[src/rtl/ctl_mc_pkg.sv]
// ctl_mc_pkg: opcodes, ALU function codes, select encodings, control bundle and FSM states
package ctl_mc_pkg;

    localparam logic [5:0] OP_LD  = 6'h18;
    localparam logic [5:0] OP_ST  = 6'h19;
    localparam logic [5:0] OP_JMP = 6'h1B;
    localparam logic [5:0] OP_BEQ = 6'h1D;
    localparam logic [5:0] OP_BNE = 6'h1E;
    localparam logic [5:0] OP_LDR = 6'h1F;

    localparam logic [5:0] ALU_ADD   = 6'b000000;
    localparam logic [5:0] ALU_SUB   = 6'b000001;
    localparam logic [5:0] ALU_MUL   = 6'b000010;
    localparam logic [5:0] ALU_DIV   = 6'b000011;
    localparam logic [5:0] ALU_AND   = 6'b011000;
    localparam logic [5:0] ALU_OR    = 6'b011110;
    localparam logic [5:0] ALU_XOR   = 6'b010110;
    localparam logic [5:0] ALU_XNOR  = 6'b011001;
    localparam logic [5:0] ALU_A     = 6'b011010;
    localparam logic [5:0] ALU_SHL   = 6'b100000;
    localparam logic [5:0] ALU_SHR   = 6'b100001;
    localparam logic [5:0] ALU_SRA   = 6'b100011;
    localparam logic [5:0] ALU_CMPEQ = 6'b110011;
    localparam logic [5:0] ALU_CMPLT = 6'b110101;
    localparam logic [5:0] ALU_CMPLE = 6'b110111;

    localparam logic [2:0] PCSEL_INC   = 3'd0;
    localparam logic [2:0] PCSEL_BR    = 3'd1;
    localparam logic [2:0] PCSEL_JMP   = 3'd2;
    localparam logic [2:0] PCSEL_ILLOP = 3'd3;
    localparam logic [2:0] PCSEL_XADR  = 3'd4;

    localparam logic [1:0] WDSEL_PC  = 2'd0;
    localparam logic [1:0] WDSEL_ALU = 2'd1;
    localparam logic [1:0] WDSEL_MEM = 2'd2;

    typedef enum logic [1:0] {EXEC, MULDIV, MEMW} state_t;

    typedef struct packed {
        logic [5:0] alufn;
        logic       asel;
        logic       bsel;
        logic       moe;
        logic       mwr;
        logic [2:0] pcsel;
        logic       ra2sel;
        logic       wasel;
        logic [1:0] wdsel;
        logic       werf;
    } ctl_t;

    // low opcode nibble of the ALU/ALUC groups to ALU function; x7/xF are undefined
    function automatic logic [5:0] alu_fn(input logic [3:0] f);
        case (f)
            4'h1:    return ALU_SUB;
            4'h2:    return ALU_MUL;
            4'h3:    return ALU_DIV;
            4'h4:    return ALU_CMPEQ;
            4'h5:    return ALU_CMPLT;
            4'h6:    return ALU_CMPLE;
            4'h8:    return ALU_AND;
            4'h9:    return ALU_OR;
            4'hA:    return ALU_XOR;
            4'hB:    return ALU_XNOR;
            4'hC:    return ALU_SHL;
            4'hD:    return ALU_SHR;
            4'hE:    return ALU_SRA;
            default: return ALU_ADD;
        endcase
    endfunction

endpackage

[src/rtl/ctl_mc_if.sv]
// ctl_mc_if: instruction/status inputs and control bundle between datapath (master) and controller (slave)
interface ctl_mc_if;
    logic [5:0] op;
    logic       z;
    logic       irq;
    logic       mem_ready;
    logic [5:0] alufn;
    logic       asel;
    logic       bsel;
    logic       moe;
    logic       mwr;
    logic [2:0] pcsel;
    logic       ra2sel;
    logic       wasel;
    logic [1:0] wdsel;
    logic       werf;
    logic       pc_en;
    logic       stall;
    logic       irq_ack;

    modport master (
        output op, z, irq, mem_ready,
        input  alufn, asel, bsel, moe, mwr, pcsel, ra2sel, wasel, wdsel, werf, pc_en, stall, irq_ack
    );

    modport slave (
        input  op, z, irq, mem_ready,
        output alufn, asel, bsel, moe, mwr, pcsel, ra2sel, wasel, wdsel, werf, pc_en, stall, irq_ack
    );
endinterface

[src/rtl/ctl_decode.sv]
// ctl_decode: combinational op,z -> legacy control bundle plus mul/div, memory and illegal flags
module ctl_decode
    import ctl_mc_pkg::*;
(
    input  logic [5:0] op,
    input  logic       z,
    output ctl_t       ctl,
    output logic       is_muldiv,
    output logic       is_mem,
    output logic       is_illegal
);

    // ALU/ALUC groups decode by nibble; the rest by exact opcode; anything else is illegal
    always_comb begin
        ctl = '0;
        is_muldiv = 1'b0;
        is_mem = 1'b0;
        is_illegal = 1'b0;
        if (op[5] && op[2:0] != 3'b111) begin
            ctl.alufn = alu_fn(op[3:0]);
            ctl.bsel = op[4];
            ctl.wdsel = WDSEL_ALU;
            ctl.werf = 1'b1;
            is_muldiv = op[3:1] == 3'b001;
        end else begin
            case (op)
                OP_LD: begin
                    ctl.bsel = 1'b1;
                    ctl.moe = 1'b1;
                    ctl.wdsel = WDSEL_MEM;
                    ctl.werf = 1'b1;
                    is_mem = 1'b1;
                end
                OP_ST: begin
                    ctl.bsel = 1'b1;
                    ctl.mwr = 1'b1;
                    ctl.ra2sel = 1'b1;
                    is_mem = 1'b1;
                end
                OP_LDR: begin
                    ctl.alufn = ALU_A;
                    ctl.asel = 1'b1;
                    ctl.moe = 1'b1;
                    ctl.wdsel = WDSEL_MEM;
                    ctl.werf = 1'b1;
                    is_mem = 1'b1;
                end
                OP_JMP: begin
                    ctl.pcsel = PCSEL_JMP;
                    ctl.werf = 1'b1;
                end
                OP_BEQ: begin
                    ctl.pcsel = {2'b0, z};
                    ctl.werf = 1'b1;
                end
                OP_BNE: begin
                    ctl.pcsel = {2'b0, ~z};
                    ctl.werf = 1'b1;
                end
                default: is_illegal = 1'b1;
            endcase
        end
    end

endmodule

[src/rtl/ctl_mc.sv]
// ctl_mc: multi-cycle control sequencer (MUL/DIV latency, memory wait, interrupts); CTL_ILLOP_TRAP_EN enables the ILLOP trap
module ctl_mc
    import ctl_mc_pkg::*;
#(
    parameter int MUL_LAT = 4,
    parameter int DIV_LAT = 16
) (
    input logic     clk,
    input logic     reset_n,
    ctl_mc_if.slave bus
);

    localparam int LAT_MAX = MUL_LAT > DIV_LAT ? MUL_LAT : DIV_LAT;
    localparam int CNT_W = $clog2(LAT_MAX + 1);
    localparam logic [CNT_W-1:0] MUL_LD = CNT_W'(MUL_LAT > 1 ? MUL_LAT - 2 : 0);
    localparam logic [CNT_W-1:0] DIV_LD = CNT_W'(DIV_LAT > 1 ? DIV_LAT - 2 : 0);
    localparam bit MUL_MC = MUL_LAT > 1;
    localparam bit DIV_MC = DIV_LAT > 1;
`ifdef CTL_ILLOP_TRAP_EN
    localparam bit TRAP_EN = 1'b1;
`else
    localparam bit TRAP_EN = 1'b0;
`endif

    state_t state, state_nx;
    logic [CNT_W-1:0] cnt, cnt_nx, ld;
    logic irq_q, irq_pend;
    ctl_t dec, ctl, out;
    logic is_muldiv, is_mem, is_illegal, trap, lat_mc, commit, ack;

    ctl_decode u_decode (
        .op(bus.op),
        .z(bus.z),
        .ctl(dec),
        .is_muldiv(is_muldiv),
        .is_mem(is_mem),
        .is_illegal(is_illegal)
    );

    // op[0] separates DIV/DIVC from MUL/MULC
    assign lat_mc = bus.op[0] ? DIV_MC : MUL_MC;
    assign ld = bus.op[0] ? DIV_LD : MUL_LD;
    assign trap = TRAP_EN && is_illegal;

    // state, latency counter and interrupt edge latch; a new edge wins over a same-cycle ack
    always_ff @(posedge clk or negedge reset_n) begin
        if (!reset_n) begin
            state <= EXEC;
            cnt <= '0;
            irq_q <= 1'b0;
            irq_pend <= 1'b0;
        end else begin
            state <= state_nx;
            cnt <= cnt_nx;
            irq_q <= bus.irq;
            irq_pend <= (bus.irq & ~irq_q) | (irq_pend & ~ack);
        end
    end

    // next state: multi-cycle ops and unready memory accesses leave EXEC unless an interrupt is taken
    always_comb begin
        state_nx = state;
        cnt_nx = cnt;
        case (state)
            MULDIV: begin
                state_nx = cnt == '0 ? EXEC : MULDIV;
                cnt_nx = cnt == '0 ? cnt : cnt - 1'b1;
            end
            MEMW: state_nx = bus.mem_ready ? EXEC : MEMW;
            default: begin
                if (!irq_pend && is_muldiv && lat_mc) begin
                    state_nx = MULDIV;
                    cnt_nx = ld;
                end else if (!irq_pend && is_mem && !bus.mem_ready) begin
                    state_nx = MEMW;
                end
            end
        endcase
    end

    // outputs: decoded bundle held across the instruction, werf/pc_en only in the commit cycle
    always_comb begin
        ctl = dec;
        commit = 1'b1;
        ack = 1'b0;
        case (state)
            MULDIV: commit = cnt == '0;
            MEMW: commit = bus.mem_ready;
            default: begin
                if (irq_pend) begin
                    ctl = '0;
                    ctl.pcsel = PCSEL_XADR;
                    ctl.wasel = 1'b1;
                    ctl.wdsel = WDSEL_PC;
                    ctl.werf = 1'b1;
                    ack = 1'b1;
                end else if (trap) begin
                    ctl.pcsel = PCSEL_ILLOP;
                    ctl.wasel = 1'b1;
                    ctl.wdsel = WDSEL_PC;
                    ctl.werf = 1'b1;
                end else begin
                    commit = !(is_muldiv && lat_mc) && !(is_mem && !bus.mem_ready);
                end
            end
        endcase
        ctl.werf = ctl.werf & commit;
    end

    assign out = reset_n ? ctl : '0;
    assign bus.alufn = out.alufn;
    assign bus.asel = out.asel;
    assign bus.bsel = out.bsel;
    assign bus.moe = out.moe;
    assign bus.mwr = out.mwr;
    assign bus.pcsel = out.pcsel;
    assign bus.ra2sel = out.ra2sel;
    assign bus.wasel = out.wasel;
    assign bus.wdsel = out.wdsel;
    assign bus.werf = out.werf;
    assign bus.pc_en = reset_n & commit;
    assign bus.stall = reset_n & ~commit;
    assign bus.irq_ack = reset_n & ack;

endmodule

[src/flat_wrapper.sv]
// flat-port wrapper written by rule: the top's interface ports become plain ports
module ctl_mc_flat import ctl_mc_pkg::*;
#(
    parameter int MUL_LAT = 4,
    parameter int DIV_LAT = 16
)
  (clk, reset_n, bus_op, bus_z, bus_irq, bus_mem_ready, bus_alufn, bus_asel, bus_bsel, bus_moe, bus_mwr, bus_pcsel, bus_ra2sel, bus_wasel, bus_wdsel, bus_werf, bus_pc_en, bus_stall, bus_irq_ack);
  ctl_mc_if bus_i ();
  input logic clk;
  input logic reset_n;
  input wire logic [$bits(bus_i.op)-1:0] bus_op;
  input wire logic [$bits(bus_i.z)-1:0] bus_z;
  input wire logic [$bits(bus_i.irq)-1:0] bus_irq;
  input wire logic [$bits(bus_i.mem_ready)-1:0] bus_mem_ready;
  output wire logic [$bits(bus_i.alufn)-1:0] bus_alufn;
  output wire logic [$bits(bus_i.asel)-1:0] bus_asel;
  output wire logic [$bits(bus_i.bsel)-1:0] bus_bsel;
  output wire logic [$bits(bus_i.moe)-1:0] bus_moe;
  output wire logic [$bits(bus_i.mwr)-1:0] bus_mwr;
  output wire logic [$bits(bus_i.pcsel)-1:0] bus_pcsel;
  output wire logic [$bits(bus_i.ra2sel)-1:0] bus_ra2sel;
  output wire logic [$bits(bus_i.wasel)-1:0] bus_wasel;
  output wire logic [$bits(bus_i.wdsel)-1:0] bus_wdsel;
  output wire logic [$bits(bus_i.werf)-1:0] bus_werf;
  output wire logic [$bits(bus_i.pc_en)-1:0] bus_pc_en;
  output wire logic [$bits(bus_i.stall)-1:0] bus_stall;
  output wire logic [$bits(bus_i.irq_ack)-1:0] bus_irq_ack;
  assign bus_i.op = bus_op;
  assign bus_i.z = bus_z;
  assign bus_i.irq = bus_irq;
  assign bus_i.mem_ready = bus_mem_ready;
  assign bus_alufn = bus_i.alufn;
  assign bus_asel = bus_i.asel;
  assign bus_bsel = bus_i.bsel;
  assign bus_moe = bus_i.moe;
  assign bus_mwr = bus_i.mwr;
  assign bus_pcsel = bus_i.pcsel;
  assign bus_ra2sel = bus_i.ra2sel;
  assign bus_wasel = bus_i.wasel;
  assign bus_wdsel = bus_i.wdsel;
  assign bus_werf = bus_i.werf;
  assign bus_pc_en = bus_i.pc_en;
  assign bus_stall = bus_i.stall;
  assign bus_irq_ack = bus_i.irq_ack;
  ctl_mc #(.MUL_LAT(MUL_LAT), .DIV_LAT(DIV_LAT)) u_core (.clk(clk), .reset_n(reset_n), .bus(bus_i));
endmodule
[config.mk]
export PLATFORM = ihp-sg13g2
export DESIGN_NAME = ctl_mc_flat
export DESIGN_NICKNAME = d
export VERILOG_FILES = /design/src/rtl/ctl_mc_pkg.sv /design/src/rtl/ctl_mc_if.sv /design/src/rtl/ctl_decode.sv /design/src/rtl/ctl_mc.sv /design/src/flat_wrapper.sv
export SDC_FILE = /design/constraint.sdc
export NUM_CORES = 1
export LEC_CHECK = 0
export ABC_AREA = 0
export BUFFER_PORTS_ARGS = -buffer_cell sg13g2_buf_4
export CAP_MARGIN = 20
export CORE_MARGIN = 20
export CORE_UTILIZATION = 34
export CTS_BUF_LIST = sg13g2_buf_16
export DETAILED_ROUTE_END_ITERATION = 8
export REMOVE_ABC_BUFFERS = 1
export SYNTH_ARGS = -nofsm -noshare
export SYNTH_HDL_FRONTEND = slang
export SYNTH_SLANG_ARGS = --single-unit
[constraint.sdc]
create_clock -name clk -period 1.35 [get_ports clk]
set_clock_uncertainty 0.2 [all_clocks]
set_input_delay 0.27 -clock clk [delete_from_list [all_inputs] [get_ports clk]]
set_output_delay 0.27 -clock clk [all_outputs]
set_load 0.02 [all_outputs]
==> metrics.md, run 1 <==
| Metric | Value |
|---|---|
| Simple-Gate Fraction of Synth Area | 0.3879 |
| Post-synthesis sequential area ratio | 0.2685 |
| Initial DRC count | 61 |
| Final setup viols | 21 |
| Max-Cap Viols | 0 |
| Vias in the first global route | 1145 |
| CP Capture Type | output pin |
| Nets@finish | about 220 |
| CTS clk-pin slew, worst paths | 0.02 ns |
| Fillers | between 200 and 250 |
| Top-area cell type share of the netlist area | 0.2685 |
| Routed Antenna Nets | 0 |
| CTS buffer count | 3 |
| Max Fclk | 644.4 MHz |
| Crit path kind | reg2out |
| Area delta synth->final | 65.64% |
| DIE AREA | 0.01199 mm^2 |
| # rows | 17 |
| Aggregate global routing overflow | 0 |
| Seq cells post-synth | 9 |
| Leakage power | 0.1343 uW |
| Final Core Density | 0.6123 |
| Worst Setup Slack, final | -0.2018 ns |
| Worst-case reg-to-reg path depth | 6 |
| R2r startpoint | u_core.irq_pend$_DFF_PN0_ |
| Port Buffers | 31 |
| Metal3 wire length | 1978 um |
| DRT Pass-1 Iters | 4 |
| CP max stage delay | 0.22 ns |
| CTS H-Tree Depth | 1 |
| CTS tree | built |
| Max-fanout violation count | 0 |
| First-pass GRT wire length | 6732 um |
| Failing checks | setup timing |
| Crit path cell chain | xnor2_1, a21oi_2, and4_2, nand2b_2, inv_2, a21o_1, buf_8 |
| Tmin final | 1.552 ns |
| Post-route DRC | 0 |
| Post-synth cell types | 34 |
| Io pins | 32 |
| Max-slew violations | 0 |
| Worst hold path type | in2reg |
| Layout cell share with drive strength beyond 1 | 0.3092 |
| Crit-path slowest cell | and4_2 |
| Area of the mapped netlist | 0.001642 mm^2 |
| Outcome | finished with violations |
| Worst VDD drop | ~2.7 mV |
| Fin crit share | 1.149 |
| Starting Density | 0.3697 |
| Unrepaired setup endpoints after global routing | yes |
| PwrDens | 630.9 mW/mm^2 |
| Via Count | 1129 |
| Worst Hold Launch | bus_irq |
| Worst Max-Slew Pin Slew | roughly 0.22 ns |
| Final Wtd Congestion | 0.5727 |
| WL final | 4333 um |
| Slew margin rel. | 0.9119 |
| Fin. Hold Viols | 0 |
| XOR/XNOR Fraction of Synth Area | 0.02652 |
| Crit path DAT | around 1.1 ns |
| Mux contribution to synthesized area | 0 |
| Clk sink count | 9 |
| Chip height | 109.5 um |
| Worst Hold Path Cells | 1 |
| Worst Path Required | 0.88 ns |
| Die width | 109.5 um |
| Metal4 WL post-DR | 94 um |
| Post-synthesis compound-gate area fraction | 0.1878 |
| CP Launch Type | register |
| Clk Latency, worst-skew pair | about 0.12 ns |
| WHS | 0.04244 ns |
| All-layer global routing usage | 0.04867 |
| Mapped Avg Cell Area | 12.83 um^2 |
| Largest net degree at the start of global routing | 9 |
| Hpwl dp | 3375 um |
| Area leader, netlist | dfrbpq_1 |
| Synth Instances | 128 |
| Drt via density | 5.454 |
| Core area | 0.004442 mm^2 |
| Clock root buffer | buf_16 |
| Initial antenna violation count | 0 |
| Synth Warn # | 1 |
| Largest driver fanout on the critical path | 4 |
| Largest cells by area after synthesis | dfrbpq_1 27%, o21ai_1 8.3%, nor2_1 5.7% |
| Largest family of logic cells by synthesized area | simple AND/OR/NAND/NOR gates |
| Diode count | 0 |
| Reg2reg setup slack | 0.10 ns |
| Tap cells | 0 |
| Metal2 wire length | 2260 um |
| Max clock buf depth | 2 |
| Hold Path End | u_core.irq_q$_DFF_PN0_ |
| DR WL/cell | 20.93 um |
| R2R Path End | u_core.cnt[2]$_DFFE_PN0P_ |
-- how the worst max path moves through the flow --
| stage | slack [ns] | startpoint | endpoint | cells after the start |
|---|---|---|---|---|
| 3_3_place_gp | -0.15 | reset_n | bus_ra2sel | 7 |
| 5_1_grt | -0.27 | u_core.state[1]$_DFFE_PN0P_ | bus_alufn[1] | 7 |
| 3_5_place_dp | -0.17 | reset_n | bus_mwr | 7 |
| 4_1_cts | -0.18 | u_core.state[1]$_DFFE_PN0P_ | bus_alufn[1] | 7 |
| 2_1_floorplan | -0.18 | u_core.state[0]$_DFFE_PN0P_ | bus_mwr | 5 |
| 6_report | -0.20 | u_core.state[1]$_DFFE_PN0P_ | bus_alufn[1] | 7 |
-- area by class of cell --
| type | instances | area [um^2] | share of cell area |
|---|---|---|---|
| Timing Repair Buffer | 85 | 1043 | 0.3836 |
| Multi-Input combinational cell | 99 | 1034 | 0.3803 |
| Sequential cell | 9 | 442.7 | 0.1628 |
| Clock buffer | 3 | 136.1 | 0.05003 |
| Inverter | 10 | 58.06 | 0.02135 |
| Clock inverter | 1 | 5.443 | 0.002001 |
-- what timing repair did --
item / CTS / global route
pin swaps: 11 / 9
setup buffers: 3 / 5
resized for setup: 23 / 16
endpoints found under the setup margin: 21 / 21
hold buffers: 0 / 0
-- logic make-up (layout without fill, tap and decap cells) --
kind of cell    after synthesis  after routing
xor+xnor                      3              3
buf+inv                      20             99
simple gates                 66             66
compound gates               30             30
flops                         9              9
-- through the flow --
step / worst slack [ns] / std cells / area, um^2 / TNS [ns] / power (uW)
final: -0.2018 / 207 / 2720 / -2.694 / 1716
after floorplan: -0.1773 / 118 / 1486 / -1.145 / 869.8
after global placement: -0.1486 / 195 / 2273 / -1.701 / 1166
after CTS: -0.1773 / 202 / 2560 / -2.391 / 1638
after detailed placement: -0.1719 / 195 / 2273 / -1.911 / 1174
after global routing: -0.2667 / 207 / 2720 / -3.891 / 1799
-- sequential cells by signal, summed over array words and instances (netlist names) --
name / flops
u_core.irq_pend: 1
u_core.irq_q: 1
u_core.state: 2
u_core.cnt: 5
-- cell usage after synthesis, drive strengths merged --
library cell,n
and3,4
xnor2,2
nor2b,4
dfrbpq,9
nor3,4
a221oi,2
nor4,2
nor2,14
a21oi,5
or3,2
nand2b,7
nand3b,2
a21o,3
and2,4
buf,10
or4,1
o21ai,15
and4,2
nand2,9
a22oi,5
nand4,2
or2,5
inv,10
xor2,1
nand3,4
-- critical path, delay by kind of cell, from the launching register on --
| family | cells | cell delay (ns) |
|---|---|---|
| AND/OR/NAND/NOR | 2 | 0.30 |
| flip-flops | 1 | 0.19 |
| XOR/XNOR | 1 | 0.13 |
| AO/OA/AOI/OAI | 2 | 0.21 |
| buffers and inverters | 2 | 0.14 |
-- per-layer routing --
| metal | up-vias | track usage | part of all wire |
|---|---|---|---|
| Metal5 | - | 0 | 0 |
| Metal4 | 0 | 0 | 0.022 |
| Metal1 | 605 | - | - |
| Metal2 | 497 | 0.1180 | 0.52 |
| Metal3 | 27 | 0.08128 | 0.46 |
-- report_power, final --
group	total (uW)	switching [uW]	internal, uW
sequential	538	41.2	497
combinational	756	369	386
clock	422	97.0	325
-- cells in the final DEF, fill, tap and decap left out, types with 5 or more instances in the layout --
cell type / Yosys / final
or2_1: 5 / 5
o21ai_1: 15 / 15
nor2_1: 13 / 9
buf_4: 4 / 19
a22oi_1: 5 / 5
buf_8: 1 / 15
dfrbpq_1: 9 / 8
nor2_2: 1 / 5
nand2b_1: 5 / 5
nand2_1: 9 / 6
inv_1: 9 / 9
buf_1: 4 / 47
Power figures use the tool's default switching activity.
==> run 2, diff against run 1 <==
==> constraint.sdc (replaced) <==
create_clock -name clk -period 1.85 [get_ports clk]
set_clock_uncertainty 0.2 [all_clocks]
set_input_delay 0.37 -clock clk [delete_from_list [all_inputs] [get_ports clk]]
set_output_delay 0.37 -clock clk [all_outputs]
set_load 0.02 [all_outputs]
==> run 2 against run 1 <==
  * The run now ends clean
  * First-iteration DRC count is 34% lower
  * Final cell count is 21% lower
  * Via count is 10% lower
  * Critical path type is now in2out
  * Largest cell class is now multi-input combinational cells
  * Largest power group is now registers
==> metrics.md, run 2 (synthesis gave the netlist of run 1 again) <==
| Metric | Value |
|---|---|
| Crit path kind | in2out (was reg2out) |
| Non-Filler Instances | 164 (was 207) |
| Metal4 WL post-DR | 90 um (was 94 um) |
| Tmin final | 1.795 ns |
| DIE AREA | 0.01199 mm^2 (unchanged) |
| Hpwl dp | 3214 um (was 3375 um) |
| Max reg flops | 5 (unchanged) |
| Max clock buf depth | 2 (unchanged) |
| Worst VDD drop | 3.931 mV (was 2.694 mV) |
| Metal2 wire length | 1889 um (was 2260 um) |
| Max-slew violations | 0 (unchanged) |
| Port Buffers | 31 (unchanged) |
| Largest net degree at the start of global routing | 9 (unchanged) |
| Largest driver fanout on the critical path | 7 (was 4) |
| Worst Setup Slack, final | 0.05466 ns (was -0.2018 ns) |
| Setup TNS | 0 ns (was -2.694 ns) |
| Max-Cap Viols | 0 (unchanged) |
| PwrDens | 510.8 mW/mm^2 (was 630.9 mW/mm^2) |
| Crit path DAT | 1.23 ns (was 1.08 ns) |
| CTS tree | built (unchanged) |
| Worst hold path type | reg2reg (was in2reg) |
| Final setup viols | 0 (was 21) |
| Worst-case reg-to-reg path depth | 5 (was 6) |
| Initial DRC count | 40 (was 61) |
| Post-route cell area | 0.002159 mm^2 (was 0.002720 mm^2) |
| Fin crit share | 0.9705 |
| CP Capture Type | output pin (unchanged) |
| Aggregate global routing overflow | 0 (unchanged) |
| Hold Path End | u_core.irq_pend$_DFF_PN0_ (was u_core.irq_q$_DFF_PN0_) |
| DP Cell Count | 158 (was 195) |
| Worst Hold Path Cells | 2 (was 1) |
| DRT Pass-1 Iters | 4 (unchanged) |
| Max-fanout violation count | 0 (unchanged) |
| Routed Antenna Nets | 0 (unchanged) |
| Register name with the most flops | u_core.cnt (unchanged) |
| Final Wtd Congestion | 0.5770 (was 0.5727) |
| Fillers | 283 (was 243) |
| Die width | 109.5 um (unchanged) |
| Max Fclk | around 560 MHz |
| First-pass GRT wire length | 6285 um (was 6732 um) |
| Clk Latency, worst-skew pair | 0.12 ns (about the same) |
| Chip height | 109.5 um (unchanged) |
| R2r startpoint | u_core.irq_pend$_DFF_PN0_ (unchanged) |
| Core area | 0.004442 mm^2 (unchanged) |
| Vias in the first global route | 1021 (was 1145) |
| CP Launch Type | input port (was register) |
| Post-route DRC | 0 (unchanged) |
| Outcome | finished clean (was finished with violations) |
| Diode count | 0 (unchanged) |
| Io pins | 32 (unchanged) |
| R2R Path End | u_core.cnt[2]$_DFFE_PN0P_ (unchanged) |
| CTS H-Tree Depth | 1 (unchanged) |
| Drt via density | 6.165 (was 5.454) |
| Worst Path Required | 1.28 ns (was 0.88 ns) |
| Fin. Hold Viols | 0 (unchanged) |
| Initial antenna violation count | 0 (unchanged) |
| Clk sink count | 9 (unchanged) |
| Leakage power | 0.1564 uW (was 0.1343 uW) |
| Metal3 wire length | 1963 um (was 1978 um) |
| Nets@finish | 176 (was 219) |
| CTS buffer count | 3 (unchanged) |
| Slew margin rel. | 0.8754 (was 0.9119) |
| Tap cells | 0 (unchanged) |
| Via Count | 1011 (was 1129) |
| Area delta synth->final | 31.49% (was 65.64%) |
| Pwr Total | 1103 uW (was 1716 uW) |
| All-layer global routing usage | 0.04697 (was 0.04867) |
| Reg2reg setup slack | 0.60 ns (was 0.10 ns) |
| DR WL/cell | 24.04 um (was 20.93 um) |
| Clock root buffer | buf_16 (unchanged) |
| Worst Max-Slew Pin Slew | 0.3124 ns (was 0.2209 ns) |
| # rows | 17 (unchanged) |
| Starting Density | 0.3697 (unchanged) |
| Largest regs | u_core.cnt (5), u_core.state (2) (unchanged) |
| Worst Hold Launch | u_core.irq_q$_DFF_PN0_ (was bus_irq) |
| WL final | 3943 um (was 4333 um) |
| Commonest cells after routing, fill and taps aside | 31 x buf_4, 15 x o21ai_1, 13 x nor2_1 (was 47 x buf_1, 19 x buf_4, 15 x o21ai_1, 15 x buf_8) |
| Most common cell after layout, fill and taps aside | buf_4 (was buf_1) |
| CTS clk-pin slew, worst paths | 0.02 ns (about the same) |
| Dpl cell area | 0.002001 mm^2 (was 0.002273 mm^2) |
| Layout cell share with drive strength beyond 1 | 0.2561 (was 0.3092) |
| Setup slack after placement | 0.08646 ns (was -0.1719 ns) |
run 2: cell count changes in the layout (fill, tap and decap cells not counted), sizes merged:
cell / before / now
buf: 88 / 45
run 2: report_power, final:
group	switching, uW	total, uW	internal (uW)
registers	59.9	425	365
logic	203	370	168
clock network	70.3	308	237
run 2: timing repair:
item	CTS	global route
hold buffers	0	0
setup buffers	0	2
endpoints found under the setup margin	0	7
gates resized for setup	0	1
run 2: how the worst max path moves through the flow:
stage | slack (ns) | from | depth (start not counted) | to
2_1_floorplan | 0.18 | bus_op[1] | 5 | bus_werf
3_3_place_gp | 0.10 | reset_n | 7 | bus_mwr
3_5_place_dp | 0.09 | bus_op[1] | 8 | bus_werf
4_1_cts | 0.05 | u_core.state[0]$_DFFE_PN0P_ | 6 | bus_ra2sel
5_1_grt | -0.03 | bus_op[1] | 8 | bus_werf
6_report | 0.05 | bus_op[1] | 8 | bus_werf
run 2: per-layer routing:
layer	share of wire	vias to the layer above	track usage
Metal5	0	-	0
Metal4	0.023	0	0.0003971
Metal3	0.50	18	0.08098
Metal2	0.48	476	0.1100
Metal1	-	517	-
run 2: area by class of cell:
cell class	count	area, um^2	area share
Timing Repair Buffer	42	529.8	0.2454
Multi-Input combinational cell	99	988.8	0.4580
Inverter	10	56.25	0.02605
Sequential cell	9	442.7	0.2050
Clock inverter	1	5.443	0.002521
Clock buffer	3	136.1	0.06303
run 2: metrics by stage:
stage | utilization | hold WS [ns]
after floorplan | - | 0.07973
after global placement | 0.4506 | 0.09798
after detailed placement | 0.4506 | 0.1087
after CTS | 0.4824 | 0.1123
after global routing | 0.4861 | 0.1260
final | 0.4861 | 0.1118
run 2: worst max-delay path, cell delays in order:
cell and delay (ns):
buf_4 0.08, buf_1 0.14, xnor2_1 0.18, nor2_1 0.08, o21ai_1 0.11, a22oi_1 0.08
nor2b_1 0.07, buf_4 0.11
==> run 3, diff against run 2 <==
--- a/config.mk
+++ b/config.mk
@@ -13,6 +13,7 @@
 export CTS_BUF_LIST = sg13g2_buf_16
 export DETAILED_ROUTE_END_ITERATION = 8
 export REMOVE_ABC_BUFFERS = 1
+export SETUP_SLACK_MARGIN = 0.2
 export SYNTH_ARGS = -nofsm -noshare
 export SYNTH_HDL_FRONTEND = slang
 export SYNTH_SLANG_ARGS = --single-unit
==> run 3 against run 2 <==
  * Wire length grew 7.8%
  * Via count grew 6.2%
  * Power grew 4.6%
  * Setup slack gained 0.13 ns
  * Combinational power grew 16%
  * Critical path depth shrank 2
  * Maximum frequency grew 7.7%
  * Clock-buffer cell count is the same
  * Critical endpoint is now bus_alufn[1]
  * Largest power group is now combinational cells
==> metrics.md, run 3 (synthesis gave the netlist of run 1 again) <==
| Metric | Value |
|---|---|
| Max clock buf depth | 2 (unchanged) |
| First-pass GRT wire length | 6667 um (was 6285 um) |
| Largest driver fanout on the critical path | 7 (unchanged) |
| Vias in the first global route | 1060 (was 1021) |
| Worst Setup Slack, final | 0.1835 ns (was 0.05466 ns) |
| Register name with the most flops | u_core.cnt (unchanged) |
| Worst VDD drop | 4.282 mV (was 3.931 mV) |
| CTS buffer count | 3 (unchanged) |
| Fillers | 265 (was 283) |
| Crit-path slowest cell | a221oi_1 (was xnor2_1) |
| Starting Density | 0.3697 (unchanged) |
| Io pins | 32 (unchanged) |
| Fin. Hold Viols | 0 (unchanged) |
| WL final | 4251 um (was 3943 um) |
| Via Count | 1074 (was 1011) |
| PwrDens | 473.9 mW/mm^2 (was 510.8 mW/mm^2) |
| Initial antenna violation count | 0 (unchanged) |
| Crit path cell chain | buf_16, buf_8, xnor2_1, a221oi_1, a21o_1, buf_8 (was buf_4, buf_1, xnor2_1, nor2_1, o21ai_1, a22oi_1, nor2b_1, buf_4) |
| Layout cell share with drive strength beyond 1 | 0.3146 (was 0.2561) |
| Setup slack after placement | 0.08646 ns (unchanged) |
| Worst Hold Launch | u_core.irq_q$_DFF_PN0_ (unchanged) |
| Nets@finish | 190 (was 176) |
| Worst Path Required | 1.28 ns (about the same) |
| R2r startpoint | u_core.irq_pend$_DFF_PN0_ (unchanged) |
| Chip height | 109.5 um (unchanged) |
| Post-route DRC | 0 (unchanged) |
| Clk Latency, worst-skew pair | 0.12 ns (about the same) |
| Most common cell after layout, fill and taps aside | buf_1 (was buf_4) |
| Core area | 0.004442 mm^2 (unchanged) |
| Max reg flops | 5 (unchanged) |
| Die width | 109.5 um (unchanged) |
| Fin crit share | 0.9008 (was 0.9705) |
| Dpl cell area | 0.002001 mm^2 (unchanged) |
| Aggregate global routing overflow | 0 (unchanged) |
| Port Buffers | 31 (unchanged) |
| CTS tree | built (unchanged) |
| WHS | 0.1146 ns (was 0.1118 ns) |
| Most frequent CP cell | buf_8 (was buf_4) |
| Worst hold path type | reg2reg (unchanged) |
| Drt via density | 6.034 (was 6.165) |
| Outcome | finished clean (unchanged) |
| CP max stage delay | 0.20 ns (was 0.18 ns) |
| Max-slew violations | 0 (unchanged) |
| Crit path DAT | 1.10 ns (was 1.23 ns) |
| DR WL/cell | 23.88 um (was 24.04 um) |
| Leakage power | 0.1454 uW (was 0.1564 uW) |
| Max-fanout violation count | 0 (unchanged) |
| Slew margin rel. | 0.8749 (was 0.8754) |
| Hold Path End | u_core.irq_pend$_DFF_PN0_ (unchanged) |
| Reg2reg setup slack | 0.52 ns (was 0.60 ns) |
| Largest delay share family, worst path | compound AO/OA/AOI/OAI gates (was buffers and inverters) |
| Initial DRC count | 86 (was 40) |
| Crit path kind | in2out (unchanged) |
| Worst-case reg-to-reg path depth | 6 (was 5) |
| Max-Cap Viols | 0 (unchanged) |
| Worst Path Buf+Inv | 3 (unchanged) |
| Clk sink count | 9 (unchanged) |
| Largest net degree at the start of global routing | 9 (unchanged) |
| Setup TNS | 0 ns (unchanged) |
| DIE AREA | 0.01199 mm^2 (unchanged) |
| Final Wtd Congestion | 0.5770 (unchanged) |
| CTS H-Tree Depth | 1 (unchanged) |
| Hpwl dp | 3214 um (unchanged) |
| Pwr Total | 1154 uW (was 1103 uW) |
| # rows | 17 (unchanged) |
| Unrepaired setup endpoints after global routing | yes |
| Clock root buffer | buf_16 (unchanged) |
| All-layer global routing usage | 0.05012 (was 0.04697) |
| Commonest cells after routing, fill and taps aside | 21 x buf_1, 20 x buf_4, 15 x o21ai_1 (was 31 x buf_4, 15 x o21ai_1, 13 x nor2_1) |
| Tmin final | 1.667 ns (was 1.795 ns) |
| Final setup viols | 0 (unchanged) |
| CP Capture Type | output pin (unchanged) |
| Max Fclk | 600.1 MHz (was 557.0 MHz) |
| Worst Max-Slew Pin Slew | 0.3136 ns (was 0.3124 ns) |
| Worst Hold Path Cells | 2 (unchanged) |
| CTS clk-pin slew, worst paths | 0.02 ns (about the same) |
| Hold_buf cts | 0 (unchanged) |
| R2R Path End | u_core.cnt[2]$_DFFE_PN0P_ (unchanged) |
| Area delta synth->final | 48.29% (was 31.49%) |
| Post-route cell area | 0.002435 mm^2 (was 0.002159 mm^2) |
| DRT Pass-1 Iters | 4 (unchanged) |
| Tap cells | 0 (unchanged) |
| CP Launch Type | input port (unchanged) |
| Diode count | 0 (unchanged) |
| Largest regs | u_core.cnt (5), u_core.state (2) (unchanged) |
| Routed Antenna Nets | 0 (unchanged) |
[run 3: cell type report]
class / instances / area [um^2] / area share
sequential: 9 / 444.5 / 0.1826
inverter: 10 / 58.06 / 0.02385
clock inverter: 1 / 5.443 / 0.002235
multi-input combinational: 99 / 1016 / 0.4173
clock buffer: 3 / 136.1 / 0.05589
timing repair buffer: 56 / 774.7 / 0.3182
[run 3: power breakdown]
part / internal (uW) / switching, uW / total (uW)
Combinational: 206 / 226 / 431
Sequential: 365 / 50.8 / 416
Clock: 237 / 69.6 / 307
[run 3: worst max-delay path by stage]
stage	from	endpoint	slack [ns]	cells after the start
after floorplan	bus_op[1]	bus_werf	0.18	5
after global placement	reset_n	bus_mwr	0.10	7
after detailed placement	bus_op[1]	bus_werf	0.09	8
after CTS	bus_op[3]	bus_pc_en	0.20	7
after global routing	bus_op[1]	bus_werf	0.11	7
final	bus_op[1]	bus_alufn[1]	0.18	6
[run 3: per-layer routing]
layer   global-route usage  up-vias  wire (um)
Metal4           0.0003971        4        118
Metal5                   0        -         13
Metal3             0.08336       34       1978
Metal1                   -      544          -
Metal2              0.1215      492       2139
[run 3: tightest hold or removal path, delay by kind of cell (launching register included)]
| kind | cells | cell delay, ns |
|---|---|---|
| DFF | 1 | 0.17 |
| and+or+nand+nor | 1 | 0.07 |
| AOI/OAI and AO/OA | 1 | 0.04 |
[run 3: timing repair]
action	in CTS	in global routing
setup buffers	10	6
resized for setup	15	14
endpoints found under the hold margin	0	0
pin swaps	12	10
endpoints found under the setup margin	17	14
[run 3: stage by stage]
stage          cells  utilization
5_1_grt          178       0.5482
4_1_cts          172       0.5200
3_5_place_dp     158       0.4506
3_3_place_gp     158       0.4506
2_1_floorplan    118            -
6_report         178       0.5482
